--- src/rtl/audio_tone_synth.sv ---
// audio_tone_synth: sample-rate tone generator for the I2S serializer.
// Phase-accumulator oscillator gated by an attack/sustain/release envelope.
// One registered stereo sample per in_clk edge (left == right).
// Optional feature: define SYNTH_TRIANGLE_EN to add the wave_sel input and a
// triangle waveform (t * env >>> 15); without it the block is square-only.
module audio_tone_synth #(
    parameter int ACC_W        = 24,
    parameter int AMP_MAX      = 16383,
    parameter int ATTACK_STEP  = 64,
    parameter int RELEASE_STEP = 32
) (
    input  logic             reset,
    input  logic             in_clk,
    input  logic             note_valid,
    output logic             note_ready,
    input  logic [ACC_W-1:0] note_inc,
    input  logic             note_on,
    input  logic [2:0]       volume,
`ifdef SYNTH_TRIANGLE_EN
    input  logic             wave_sel,
`endif
    output logic [15:0]      audio_left,
    output logic [15:0]      audio_right,
    output logic             busy
);

    localparam logic [15:0] AMP_MAX_V = 16'(AMP_MAX);
    localparam logic [15:0] ATK_V     = 16'(ATTACK_STEP);
    localparam logic [15:0] REL_V     = 16'(RELEASE_STEP);

    typedef enum logic [1:0] {
        ST_IDLE    = 2'd0,
        ST_ATTACK  = 2'd1,
        ST_SUSTAIN = 2'd2,
        ST_RELEASE = 2'd3
    } state_t;

    state_t             state_q, state_d;
    logic [ACC_W-1:0]   phase_q, phase_d;
    logic [ACC_W-1:0]   inc_q, inc_d;
    logic [15:0]        env_q, env_d;
    logic [15:0]        audio_q, audio_d;

    logic               xfer;
    logic [ACC_W-1:0]   phase_step;
    logic [15:0]        env_up;
    logic signed [15:0] env_s;
    logic signed [15:0] wave;

    // State, oscillator, envelope and output registers
    always_ff @(posedge in_clk or posedge reset) begin
        if (reset) begin
            state_q <= ST_IDLE;
            phase_q <= '0;
            inc_q   <= '0;
            env_q   <= '0;
            audio_q <= '0;
        end else begin
            state_q <= state_d;
            phase_q <= phase_d;
            inc_q   <= inc_d;
            env_q   <= env_d;
            audio_q <= audio_d;
        end
    end

    assign note_ready = (state_q != ST_ATTACK);
    assign busy       = (state_q != ST_IDLE);
    assign xfer       = note_valid & note_ready;
    assign phase_step = phase_q + inc_q;
    // env never exceeds AMP_MAX <= 32767, so the 16-bit sum cannot wrap
    assign env_up     = env_q + ATK_V;

    // Next-state: a note transfer overrides any gate-driven transition
    always_comb begin
        state_d = state_q;
        phase_d = phase_q;
        inc_d   = inc_q;
        env_d   = env_q;
        if (xfer) begin
            inc_d   = note_inc;
            state_d = ST_ATTACK;
            // retrigger from a sounding note keeps phase running so there is no click
            phase_d = (state_q == ST_IDLE) ? '0 : phase_step;
        end else begin
            unique case (state_q)
                ST_IDLE: begin
                    phase_d = '0;
                    env_d   = '0;
                end
                ST_ATTACK: begin
                    phase_d = phase_step;
                    if (!note_on) begin
                        state_d = ST_RELEASE;
                    end else if (env_up >= AMP_MAX_V) begin
                        env_d   = AMP_MAX_V;
                        state_d = ST_SUSTAIN;
                    end else begin
                        env_d = env_up;
                    end
                end
                ST_SUSTAIN: begin
                    phase_d = phase_step;
                    if (!note_on) state_d = ST_RELEASE;
                end
                ST_RELEASE: begin
                    if (env_q <= REL_V) begin
                        env_d   = '0;
                        phase_d = '0;
                        state_d = ST_IDLE;
                    end else begin
                        env_d   = env_q - REL_V;
                        phase_d = phase_step;
                    end
                end
                default: state_d = ST_IDLE;
            endcase
        end
    end

    assign env_s = $signed(env_q);

`ifdef SYNTH_TRIANGLE_EN
    logic [15:0]        p16;
    logic [14:0]        fold;
    logic signed [15:0] tri_t;
    logic signed [31:0] prod;
    logic               tri_unused;

    assign p16  = phase_q[ACC_W-1 -: 16];
    // rising half uses the low bits directly, falling half their complement
    assign fold = p16[15] ? ~p16[14:0] : p16[14:0];
    // {fold,0} spans 0..65534; flipping the MSB recentres it on zero
    assign tri_t = $signed({~fold[14], fold[13:0], 1'b0});
    assign prod  = tri_t * env_s;
    assign tri_unused = ^{prod[31], prod[14:0]};

    // Waveform select: square or triangle scaled by envelope
    always_comb begin
        wave = phase_q[ACC_W-1] ? -env_s : env_s;
        if (wave_sel) wave = prod[30:15];
    end
`else
    // Square wave: sign follows the phase MSB
    always_comb begin
        wave = phase_q[ACC_W-1] ? -env_s : env_s;
    end
`endif

    // Volume is an arithmetic attenuation of the pre-register sample
    always_comb begin
        audio_d = 16'(wave >>> volume);
    end

    assign audio_left  = audio_q;
    assign audio_right = audio_q;

endmodule

--- config.mk ---
export PLATFORM = asap7
export DESIGN_NAME = audio_tone_synth
export DESIGN_NICKNAME = d
export VERILOG_FILES = /design/src/rtl/audio_tone_synth.sv
export SDC_FILE = /design/constraint.sdc
export NUM_CORES = 1
export LEC_CHECK = 0
export ABC_AREA = 0
export BUFFER_PORTS_ARGS = -buffer_cell BUFx2_ASAP7_75t_R
export CAP_MARGIN = 0
export CORE_MARGIN = 1
export CORE_UTILIZATION = 60
export CORNER = TC
export CTS_CLUSTER_DIAMETER = 8
export DETAILED_ROUTE_END_ITERATION = 6
export MAX_ROUTING_LAYER = M5
export PLACE_DENSITY = 0.88
export SLEW_MARGIN = 20
export SYNTH_ARGS = -nofsm -noshare
export SYNTH_HDL_FRONTEND = slang
export SYNTH_SLANG_ARGS = --single-unit
--- constraint.sdc ---
# times in ps, capacitances in fF
create_clock -name in_clk -period 430 [get_ports in_clk]
set_clock_uncertainty 20 [all_clocks]
set_input_delay 64.5 -clock in_clk [delete_from_list [all_inputs] [get_ports in_clk]]
set_output_delay 64.5 -clock in_clk [all_outputs]
set_load 1 [all_outputs]
--- asap7_excerpts/config.mk ---
# From asap7/config.mk (excerpt)
# The design's config.mk overrides what is set with ?=.
export DONT_USE_CELLS          = *x1p*_ASAP7* *xp*_ASAP7*
export DONT_USE_CELLS          += SDF* ICG*
export MIN_ROUTING_LAYER       ?= M2
export MIN_CLK_ROUTING_LAYER   ?= M4
export MAX_ROUTING_LAYER       ?= M7
--- asap7_excerpts/tech.lef ---
# From asap7/lef/asap7_tech_1x_201209.lef (excerpt)
LAYER M2
  TYPE ROUTING ;
  DIRECTION HORIZONTAL ;
  WIDTH 0.018 ;
  PITCH 0.045 0.036 ;
END M2
LAYER M3
  TYPE ROUTING ;
  DIRECTION VERTICAL ;
  PITCH 0.036 ;
  WIDTH 0.018 ;
END M3
LAYER M4
  TYPE ROUTING ;
  DIRECTION HORIZONTAL ;
  PITCH 0.048 ;
  WIDTH 0.024 ;
END M4
LAYER M5
  TYPE ROUTING ;
  DIRECTION VERTICAL ;
  PITCH 0.048 ;
  WIDTH 0.024 ;
END M5
LAYER M6
  TYPE ROUTING ;
  DIRECTION HORIZONTAL ;
  PITCH 0.064 ;
  WIDTH 0.032 ;
END M6
LAYER M7
  TYPE ROUTING ;
  DIRECTION VERTICAL ;
  PITCH 0.064 ;
  WIDTH 0.032 ;
  TYPE ROUTING ;
  DIRECTION VERTICAL ;
END M7
# From asap7/lef/asap7sc7p5t_28_R_1x_220121a.lef (excerpt)
SITE asap7sc7p5t
  CLASS CORE ;
  SIZE 0.054 BY 0.270 ;
END asap7sc7p5t
--- asap7_excerpts/setRC.tcl ---
# From asap7/setRC.tcl (excerpt)
# kohm/um and fF/um, for estimates until the routed wires are extracted.
set_layer_rc -layer M2 -resistance 4.62311E-02 -capacitance 1.84542E-01
set_layer_rc -layer M3 -resistance 3.63251E-02 -capacitance 1.53955E-01
set_layer_rc -layer M4 -resistance 2.03083E-02 -capacitance 1.89434E-01
set_layer_rc -layer M5 -resistance 1.93005E-02 -capacitance 1.71593E-01
set_layer_rc -layer M6 -resistance 1.18619E-02 -capacitance 1.76146E-01
set_layer_rc -layer M7 -resistance 1.25311E-02 -capacitance 1.47030E-01
set_wire_rc -signal -resistance 3.23151E-02 -capacitance 1.73323E-01
set_wire_rc -clock -resistance 5.13971E-02 -capacitance 1.44549E-01
--- asap7_excerpts/cells.lib ---
/* An excerpt, not the whole library; the values are those that the flow read. It holds, for a
   selection of cell families, the type with the most total area after synthesis of the first run.
   Some cells of the worst setup path after layout of the first run are included. Delay tables are
   given for some arcs of that path, cut to the rows and columns near its slews and loads. The other
   tables are samples, cut to their first index points. All files have the units and conditions of
   the first. Other cells, attributes and tables are omitted. */
/* asap7/lib/NLDM/asap7sc7p5t_INVBUF_RVT_TT_nldm_220122.lib.gz */
library (asap7sc7p5t_INVBUF_RVT_TT_nldm_211120) {
  delay_model : table_lookup;
  capacitive_load_unit (1,ff);
  leakage_power_unit : "1pW";
  time_unit : "1ps";
  voltage_unit : "1V";
  nom_temperature : 25;
  nom_voltage : 0.7;
  operating_conditions (PVT_0P7V_25C) {
    process : 1;
    temperature : 25;
    voltage : 0.7;
  }
  lu_table_template (delay_template_7x7_x1) {
    variable_1 : input_net_transition;
    variable_2 : total_output_net_capacitance;
  }
  cell (BUFx2_ASAP7_75t_R) {
    area : 0.0729;
    pin (Y) {
      direction : output;
      function : "A";
      max_capacitance : 92.16;
      timing () {
        related_pin : "A";
        timing_sense : positive_unate;
        timing_type : combinational;
        cell_rise (delay_template_7x7_x1) {
          index_1 ("80, 160");
          index_2 ("1.44, 2.88");
          values ( \
            "34.9755, 38.488", \
            "44.65, 48.4698" \
          );
        }
      }
    }
    pin (A) {
      direction : input;
      capacitance : 0.534279;
    }
  }
  cell (INVx1_ASAP7_75t_R) {
    area : 0.04374;
    pin (Y) {
      direction : output;
      function : "!A";
      max_capacitance : 46.08;
      timing () {
        related_pin : "A";
        timing_sense : negative_unate;
        timing_type : combinational;
        cell_rise (delay_template_7x7_x1) {
          index_1 ("10, 20");
          index_2 ("2.88, 5.76, 11.52");
          values ( \
            "17.3129, 28.738, 51.4415", \
            "21.1646, 32.4575, 55.0418" \
          );
        }
        cell_fall (delay_template_7x7_x1) {
          index_1 ("20, 40, 80");
          index_2 ("2.88, 5.76");
          values ( \
            "18.4017, 27.697", \
            "24.5832, 35.049", \
            "33.1966, 47.1425" \
          );
        }
      }
    }
    pin (A) {
      direction : input;
      capacitance : 0.619928;
    }
  }
}
/* asap7/lib/NLDM/asap7sc7p5t_OA_RVT_TT_nldm_211120.lib.gz */
library (asap7sc7p5t_OA_RVT_TT_nldm_211120) {
  cell (OA21x2_ASAP7_75t_R) {
    area : 0.10206;
    leakage_power () {
      value : 177.822;
    }
    pin (Y) {
      direction : output;
      function : "(A1 * B) + (A2 * B)";
      max_capacitance : 92.16;
    }
    pin (A1) {
      direction : input;
      capacitance : 0.554684;
    }
    pin (A2) {
      direction : input;
      capacitance : 0.584891;
    }
    pin (B) {
      direction : input;
      capacitance : 0.572654;
    }
  }
}
/* asap7/lib/NLDM/asap7sc7p5t_SEQ_RVT_TT_nldm_220123.lib */
library (asap7sc7p5t_SEQ_RVT_TT_nldm_220123) {
  lu_table_template (delay_template_7x7) {
    variable_1 : input_net_transition;
    variable_2 : total_output_net_capacitance;
  }
  power_lut_template (passive_power_template_7x1) {
    variable_1 : input_transition_time;
  }
  cell (DFFASRHQNx1_ASAP7_75t_R) {
    area : 0.37908;
    leakage_power () {
      value : 288.555;
    }
    pin (QN) {
      direction : output;
      function : "IQN";
      max_capacitance : 46.08;
      timing () {
        related_pin : "CLK";
        timing_sense : non_unate;
        timing_type : rising_edge;
        cell_rise (delay_template_7x7) {
          index_1 ("20, 40, 80");
          index_2 ("2.88, 5.76, 11.52");
          values ( \
            "70.0939, 84.197, 108.496", \
            "75.668, 89.7751, 114.05", \
            "83.5705, 97.6775, 121.97" \
          );
        }
      }
    }
    pin (CLK) {
      direction : input;
      capacitance : 0.462899;
      internal_power () {
        when : "(!D * !RESETN * !SETN * !QN)";
        rise_power (passive_power_template_7x1) {
          index_1 ("5, 10, 20");
          values ( \
            "0.267014, 0.264108, 0.259228" \
          );
        }
      }
    }
    pin (D) {
      direction : input;
      capacitance : 0.561679;
    }
    pin (RESETN) {
      direction : input;
      capacitance : 0.73979;
    }
    pin (SETN) {
      direction : input;
      capacitance : 1.07945;
    }
    ff (IQN,IQNN) {
      clear : "!SETN";
      clocked_on : "CLK";
      next_state : "!D";
      preset : "!RESETN";
    }
  }
}
/* asap7/lib/NLDM/asap7sc7p5t_SIMPLE_RVT_TT_nldm_211120.lib.gz */
library (asap7sc7p5t_SIMPLE_RVT_TT_nldm_211120) {
  lu_table_template (delay_template_7x7_x1) {
    variable_1 : input_net_transition;
    variable_2 : total_output_net_capacitance;
  }
  cell (AND2x2_ASAP7_75t_R) {
    area : 0.08748;
    pin (Y) {
      direction : output;
      function : "(A * B)";
      max_capacitance : 92.16;
      timing () {
        related_pin : "B";
        timing_sense : positive_unate;
        timing_type : combinational;
        cell_fall (delay_template_7x7_x1) {
          index_1 ("40, 80, 160");
          index_2 ("2.88, 5.76, 11.52");
          values ( \
            "34.0313, 39.3245, 49.0644", \
            "43.3393, 48.9381, 58.8166", \
            "56.5145, 62.5248, 72.6568" \
          );
        }
      }
    }
    pin (A) {
      direction : input;
      capacitance : 0.483326;
    }
    pin (B) {
      direction : input;
      capacitance : 0.526322;
    }
  }
  cell (NAND2x1_ASAP7_75t_R) {
    area : 0.08748;
    leakage_power () {
      value : 91.2355;
    }
    pin (Y) {
      direction : output;
      function : "(!A) + (!B)";
      max_capacitance : 46.08;
    }
    pin (A) {
      direction : input;
      capacitance : 0.990183;
    }
    pin (B) {
      direction : input;
      capacitance : 0.990331;
    }
  }
}
---- Use of the excerpt's cells after synthesis of the first run ----
cells by type
  library cell                   count  area (um^2)
  DFFASRHQNx1                    78     29.568
  OA21x2                         63     6.430
  NAND2x1                        61     5.336
  BUFx2                          58     4.228
  AND2x2                         46     4.024
  INVx1                          40     1.750
  types not in the excerpt (36)  383    45.329
  total                          729    96.665

---- Worst setup path after layout of the first run, arc by arc ----
With extracted wires. A load is pins plus wire; the timer also models wire resistance, so a delay can differ from the table's value at that load.
launch
  path type ............................... register to output
  launch clock arrival .................... 65.3 ps
arcs
  library cell  timing arc  edge in and out  input wire delay (ps)  input slew (ps)  output load (fF)  arc delay (ps)
  DFFASRHQNx1   CLK to QN   rise to rise     0.0                    25.4             6.42              88.2
  INVx1         A to Y      rise to fall     0.6                    70.5             4.40              37.9
  AND2x2        B to Y      fall to fall     0.5                    47.2             3.26              36.3
  INVx1         A to Y      fall to rise     0.2                    17.9             9.49              46.0
  BUFx2         A to Y      rise to rise     0.8                    89.6             1.11              35.3
end of the path
  arrival ................................. 311.2 ps
  required time ........................... 345.5 ps
  slack ................................... 34.3 ps

==> results of run 1 <==
## cell type report
cell class | instances | area [um^2] | share of cell area [%]
Multi-Input combinational cell | 548 | 60.6 | 56.1
Sequential cell | 78 | 29.6 | 27.4
Timing Repair Buffer | 106 | 8.11 | 7.51
Tie cell | 78 | 3.41 | 3.16
Tap cell | 92 | 2.68 | 2.48
Inverter | 40 | 1.76 | 1.63
Clock buffer | 12 | 1.53 | 1.42
Clock inverter | 3 | 0.292 | 0.270
## kinds of logic (layout without fill, tap and decap cells)
family / after synthesis / after routing / synth area share (%)
simple gates: 259 / 259 / 25.0
flops: 78 / 78 / 30.6
other cells: 1 / 78 / 0.0452
buf+inv: 102 / 161 / 6.67
fa+ha+maj: 11 / 11 / 1.57
compound gates: 224 / 224 / 27.2
xor+xnor: 54 / 54 / 8.96
## worst paths after layout
check                           endpoint  slack (ps)  cells after the start
max                           note_ready          34                      4
min in group in_clk           state_q[1]           6                      3
min reg2reg                     env_q[3]          54                      1
max reg2reg                  phase_q[22]          35                      8
min                            inc_q[22]           3                      3
max in group asynchronous  audio_left[1]         332                      3
## power by group through the flow
stage,clock network [uW],registers [uW],logic (uW)
floorplan,0,482,1460
global placement,0,528,1540
detailed placement,0,533,1570
CTS,150,526,1580
global route,156,538,1650
finish,149,529,1590
## critical path: stages, from the launching register on
cell	delay, ps
DFFASRHQNx1	88
INVx1	38
AND2x2	36
INVx1	46
BUFx2	35
## cells in the final DEF (no fill, tap or decap), types with 11 or more instances in the layout
cell type    instances
AOI21x1             12
OR3x1               30
INVx1               39
OA22x2              11
NOR2x1              17
BUFx3               16
TIEHIx1             78
BUFx2               88
XNOR2x2             30
OA211x2             23
DFFASRHQNx1         78
OR2x2               26
NAND2x1             61
OAI21x1             24
OA21x2              63
XOR2x2              24
AND3x1              22
OR4x1               19
AND2x2              46
AND4x1              15
AO21x1              50
## layer usage
layer / vias to the layer above / wire length, um / global-route usage [%]
M7: - / 0 / -
M6: 0 / 0 / -
M5: 0 / 34 / 2.50
M4: 42 / 218 / 2.68
M3: 490 / 901 / 20.9
M2: 3947 / 672 / 25.1
M1: 2768 / - / -
## sequential cells by signal, indices dropped and copies added, names as in the netlist
register and cells:
env_q 12, audio_left 16, state_q 2, inc_q 24, phase_q 24
## metrics by stage
step | std cells | setup slack [ps] | utilization (%) | instance area, um^2
after floorplan | 806 | 56.1 | - | 100
after global placement | 918 | 46.1 | 66.5 | 104
after detailed placement | 918 | 37.5 | 66.5 | 104
after CTS | 957 | 36.5 | 68.8 | 108
after global routing | 957 | 23.2 | 68.8 | 108
final | 957 | 34.3 | 68.8 | 108
==> results.tsv, run 1 <==
stage	metric	value	unit
outcome	outcome	complete, no violations	
global_routing	first_global_vias	6578	
power	intPower	1290	uW
clock_network	htree_levels	3	
sta	maxSlewHeadroom	50.5	%
synthesis	synth_seq_cells	78	
die	io_pins	65	
clock_network	clockBufferDepth	2	
setup_path	cp-start-kind	flip-flop	
die	rows	46	
routing	drc	0	
setup_path	endpoint_kind	output port	
setup_path	critPathArrivalTime	311	ps
die	core-area	157	um^2
power	seqPwrFrac	23.3	%
setup_path	crit_start	state_q[0]	
clock_network	cts_buffers	9	
synthesis	synth_top_area_share	30.6	%
clock_network	clockRootBuffer	BUFx4	
layout	areaGrowthSynthToFinish	11.7	%
sta	drv_slew	0	
power	clockPowerShare	6.6	%
clock_network	ctsResizeCount	0	
routing	via_per_inst	7.57	
synthesis	ys_types	42	
layout	fillers	750	
clock_network	clk_pin_slew_worst_paths	25	ps
sta	tns	0	ps
synthesis	syn_inst	729	
die	floorplan.die.width	14.7	um
routing	drt_iter0_markers	294	
sta	rsz0062_at_grt	false	
clock_network	cts.sinks	78	
synthesis	netlist_top_cells_count	DFFASRHQNx1, OA21x2, NAND2x1	
layout	antenna_cells	0	
synthesis	syn_area	96.7	um^2
die	die_y	14.7	um
setup_path	worstReg2RegStart	inc_q[0]	
global_routing	grt_max_degree	79	
synthesis	async_flop_share	100	%
place	io_buffers	64	
power	total_power	2270	uW
sta	tightest_slew	158	ps
synthesis	synth-main-ff-cell	DFFASRHQNx1	
routing	drt_pass1_iterations	4	
synthesis	synth_area_leaders	DFFASRHQNx1, OA21x2, NAND2x1, XNOR2x2, AO21x1	
place	gp_congestion	0.640	
min_path	min_path_type	input pin to asynchronous set/reset pin	
synthesis	yosysTopAreaCell	DFFASRHQNx1	
sta	whs	2.70	ps
synthesis	syn_area_per_cell	0.133	um^2
routing	drt-wirelength-per-cell	1.91	um
layout	nets	893	
die	initial_core_util	61.6	%
power	p_per_area	21000	nW/um^2
layout	drive_gt1_share	42.9	%
routing	num_vias	7247	
sta	setup_viol	0	
setup_path	required	346	ps
power	swShare	43.0	%
setup_path	path_class	flip-flop to output port	
clock_network	clk_latency	66	ps
sta	finalCritPeriodShare	92.0	%
global_routing	gr-total-overflow	0	
clock_network	postCtsSetupBuffers	0	
sta	post-route-min-period	396	ps
global_routing	grt_pass1_wl	3010	um
power	switching_power	976	uW
power	p_leak	0.0739	uW
synthesis	yosysWarnings	1	
power	peakVddDrop	0.00652	V
die	die-area	216	um^2
power	pwr-share-comb	70.1	%
sta	hold_violations	0	
clock_network	cts_hold_buf	24	
routing	routed_wl	1830	um
setup_path	path_max_fanout	13	
global_routing	track_usage	13.7	%
sta	fmax	2.53	GHz
synthesis	ys_seq_area_share	30.6	%
synthesis	yosysMostFrequentCell	DFFASRHQNx1	
place	post-dp-hpwl	1360	um
routing	postRouteAntennaNets	0	
job	cap_violations	0	
clock_network	cts_tree	done	
Power figures use the tool's default switching activity.
==> inputs of run 2 (changes only) <==
Clock period 430 ps to 420 ps, I/O delays scaled along.
==> results.tsv, run 2 (synthesis results as in run 1) <==
stage	metric	value	unit	change
layout	mostFrequentLayoutCells	BUFx2, DFFASRHQNx1, TIEHIx1, OA21x2, NAND2x1		unchanged
clock_network	clockRootBuffer	BUFx4		unchanged
setup_path	path_max_fanout	13		unchanged
layout	post-route-util	68.9	%	was 68.8%
die	io_pins	65		unchanged
die	die-area	216	um^2	unchanged
die	core-area	157	um^2	unchanged
clock_network	cts_buffers	9		unchanged
outcome	failed_checks	hold timing		
clock_network	ctsResizeCount	0		unchanged
sta	tns	0	ps	unchanged
routing	drt-wirelength-per-cell	1.91	um	about the same
clock_network	clockBufferDepth	2		unchanged
setup_path	r2r_slack	26	ps	was 35 ps
place	io_buffers	64		unchanged
routing	num_vias	7172		was 7247
job	cap_violations	0		unchanged
die	rows	46		unchanged
place	gp_congestion	0.633		was 0.640
sta	tightest_slew	172	ps	was 158 ps
routing	postRouteAntennaNets	0		unchanged
clock_network	cts_tree	done		unchanged
die	floorplan.die.width	14.7	um	unchanged
setup_path	endpoint_kind	output port		unchanged
setup_path	regToRegEndpoint	phase_q[22]		unchanged
sta	rsz0062_at_grt	false		unchanged
sta	drv_slew	0		unchanged
clock_network	cts.sinks	78		unchanged
setup_path	worst_path_most_repeated_cell	INVx1		unchanged
routing	routed_wl	1830	um	unchanged
layout	final_cell_area	108	um^2	about the same
clock_network	postCtsSetupBuffers	0		unchanged
die	initial_core_util	61.6	%	unchanged
min_path	min_path_type	input pin to asynchronous set/reset pin		unchanged
global_routing	track_usage	13.7	%	about the same
setup_path	critPathBufInv	3		unchanged
setup_path	crit_start	state_q[0]		unchanged
routing	via_per_inst	7.49		was 7.57
sta	finalCritPeriodShare	94.2	%	
setup_path	path_class	flip-flop to output port		unchanged
layout	mostFrequentLayoutCell	BUFx2		unchanged
clock_network	clk_pin_slew_worst_paths	24	ps	was 25 ps
setup_path	cpMaxStageDelayCell	DFFASRHQNx1		unchanged
setup_path	worstReg2RegStart	inc_q[0]		unchanged
setup_path	slowest_delay	88	ps	about the same
sta	fmax	2.53	GHz	
clock_network	clk_latency	65	ps	was 66 ps
sta	whs	-0.929	ps	was 2.70 ps
setup_path	cp-start-kind	flip-flop		unchanged
clock_network	htree_levels	3		unchanged
outcome	outcome	finished with violations		was complete, no violations
sta	post-route-min-period	396	ps	
power	peakVddDrop	0.00602	V	was 0.00652 V
sta	setup_viol	0		unchanged
routing	drt_iter0_markers	118		was 294
global_routing	grt_max_degree	79		unchanged
layout	nets	893		unchanged
power	p_per_area	21500	nW/um^2	was 21000 nW/um^2
power	p_leak	0.0739	uW	about the same
layout	fillers	744		was 750
setup_path	required	337	ps	was 346 ps
global_routing	grt_pass1_wl	3020	um	was 3010 um
routing	drt_pass1_iterations	4		unchanged
global_routing	gr-total-overflow	0		unchanged
routing	drc	0		unchanged
place	pre_cts_ws	30.6	ps	was 37.5 ps
place	placed_area	104	um^2	about the same
sta	maxSlewHeadroom	46.4	%	was 50.5%
global_routing	first_global_vias	6501		was 6578
setup_path	r2r_cells	8		unchanged
layout	areaGrowthSynthToFinish	11.8	%	was 11.7%
setup_path	critPathArrivalTime	313	ps	was 311 ps
die	die_y	14.7	um	unchanged
layout	antenna_cells	0		unchanged
setup_path	crit_family	buffers and inverters		unchanged
layout	drive_gt1_share	43.0	%	was 42.9%
place	post-dp-hpwl	1380	um	was 1360 um
sta	setup_slack	24.2	ps	was 34.3 ps
setup_path	cp_cell_sequence	INVx1, AND2x2, INVx1, BUFx2		unchanged
sta	hold_violations	1		was 0
==> run 2: cell types whose count changed in the layout (fill, tap and decap cells not counted) <==
cell,change
BUFx10,-2
BUFx2,+1
BUFx3,-1
BUFx6f,+1
BUFx8,+3
INVx3,+2
INVx4,-1
INVx5,-2
==> run 2: how the worst max path moves through the flow <==
stage	endpoint	slack, ps	cells after the start
after floorplan	phase_q[22]	46	8
after global placement	phase_q[22]	37	8
after detailed placement	phase_q[22]	31	8
after CTS	note_ready	24	4
after global routing	note_ready	10	4
final	note_ready	24	4
==> run 2: what timing repair did <==
item                                    CTS  global route
hold buffers                             24             0
hold endpoints to repair                 24             0
endpoints found under the setup margin    0             0
==> run 2: metal layers <==
layer	global-route usage, %	wire, um
M7	-	0
M6	-	0
M5	2.02	29
M2	25.5	674
M3	21.0	913
M4	2.79	208
==> run 2: tightest hold or removal path: cells and delay by family <==
kind                   cells  cell delay [ps]
buffers and inverters      3               59
==> run 2: area by class of cell <==
cell class | count | area [um^2] | area share (%)
Clock buffer | 14 | 1.72 | 1.59
Clock inverter | 2 | 0.146 | 0.135
Inverter | 40 | 1.76 | 1.63
Multi-Input combinational cell | 548 | 60.6 | 56.1
Sequential cell | 78 | 29.6 | 27.4
Tap cell | 92 | 2.68 | 2.48
Tie cell | 78 | 3.41 | 3.16
Timing Repair Buffer | 106 | 8.16 | 7.55
==> run 2: stage by stage <==
step,total power (uW),cells
floorplan,1990,806
global placement,2120,918
detailed placement,2150,918
CTS,2310,958
global route,2400,958
finish,2320,958
==> run 2: power breakdown <==
group | switching, uW | internal, uW
sequential | 159 | 383
clock | 75.3 | 76.3
combinational | 759 | 868
total | 993 | 1330
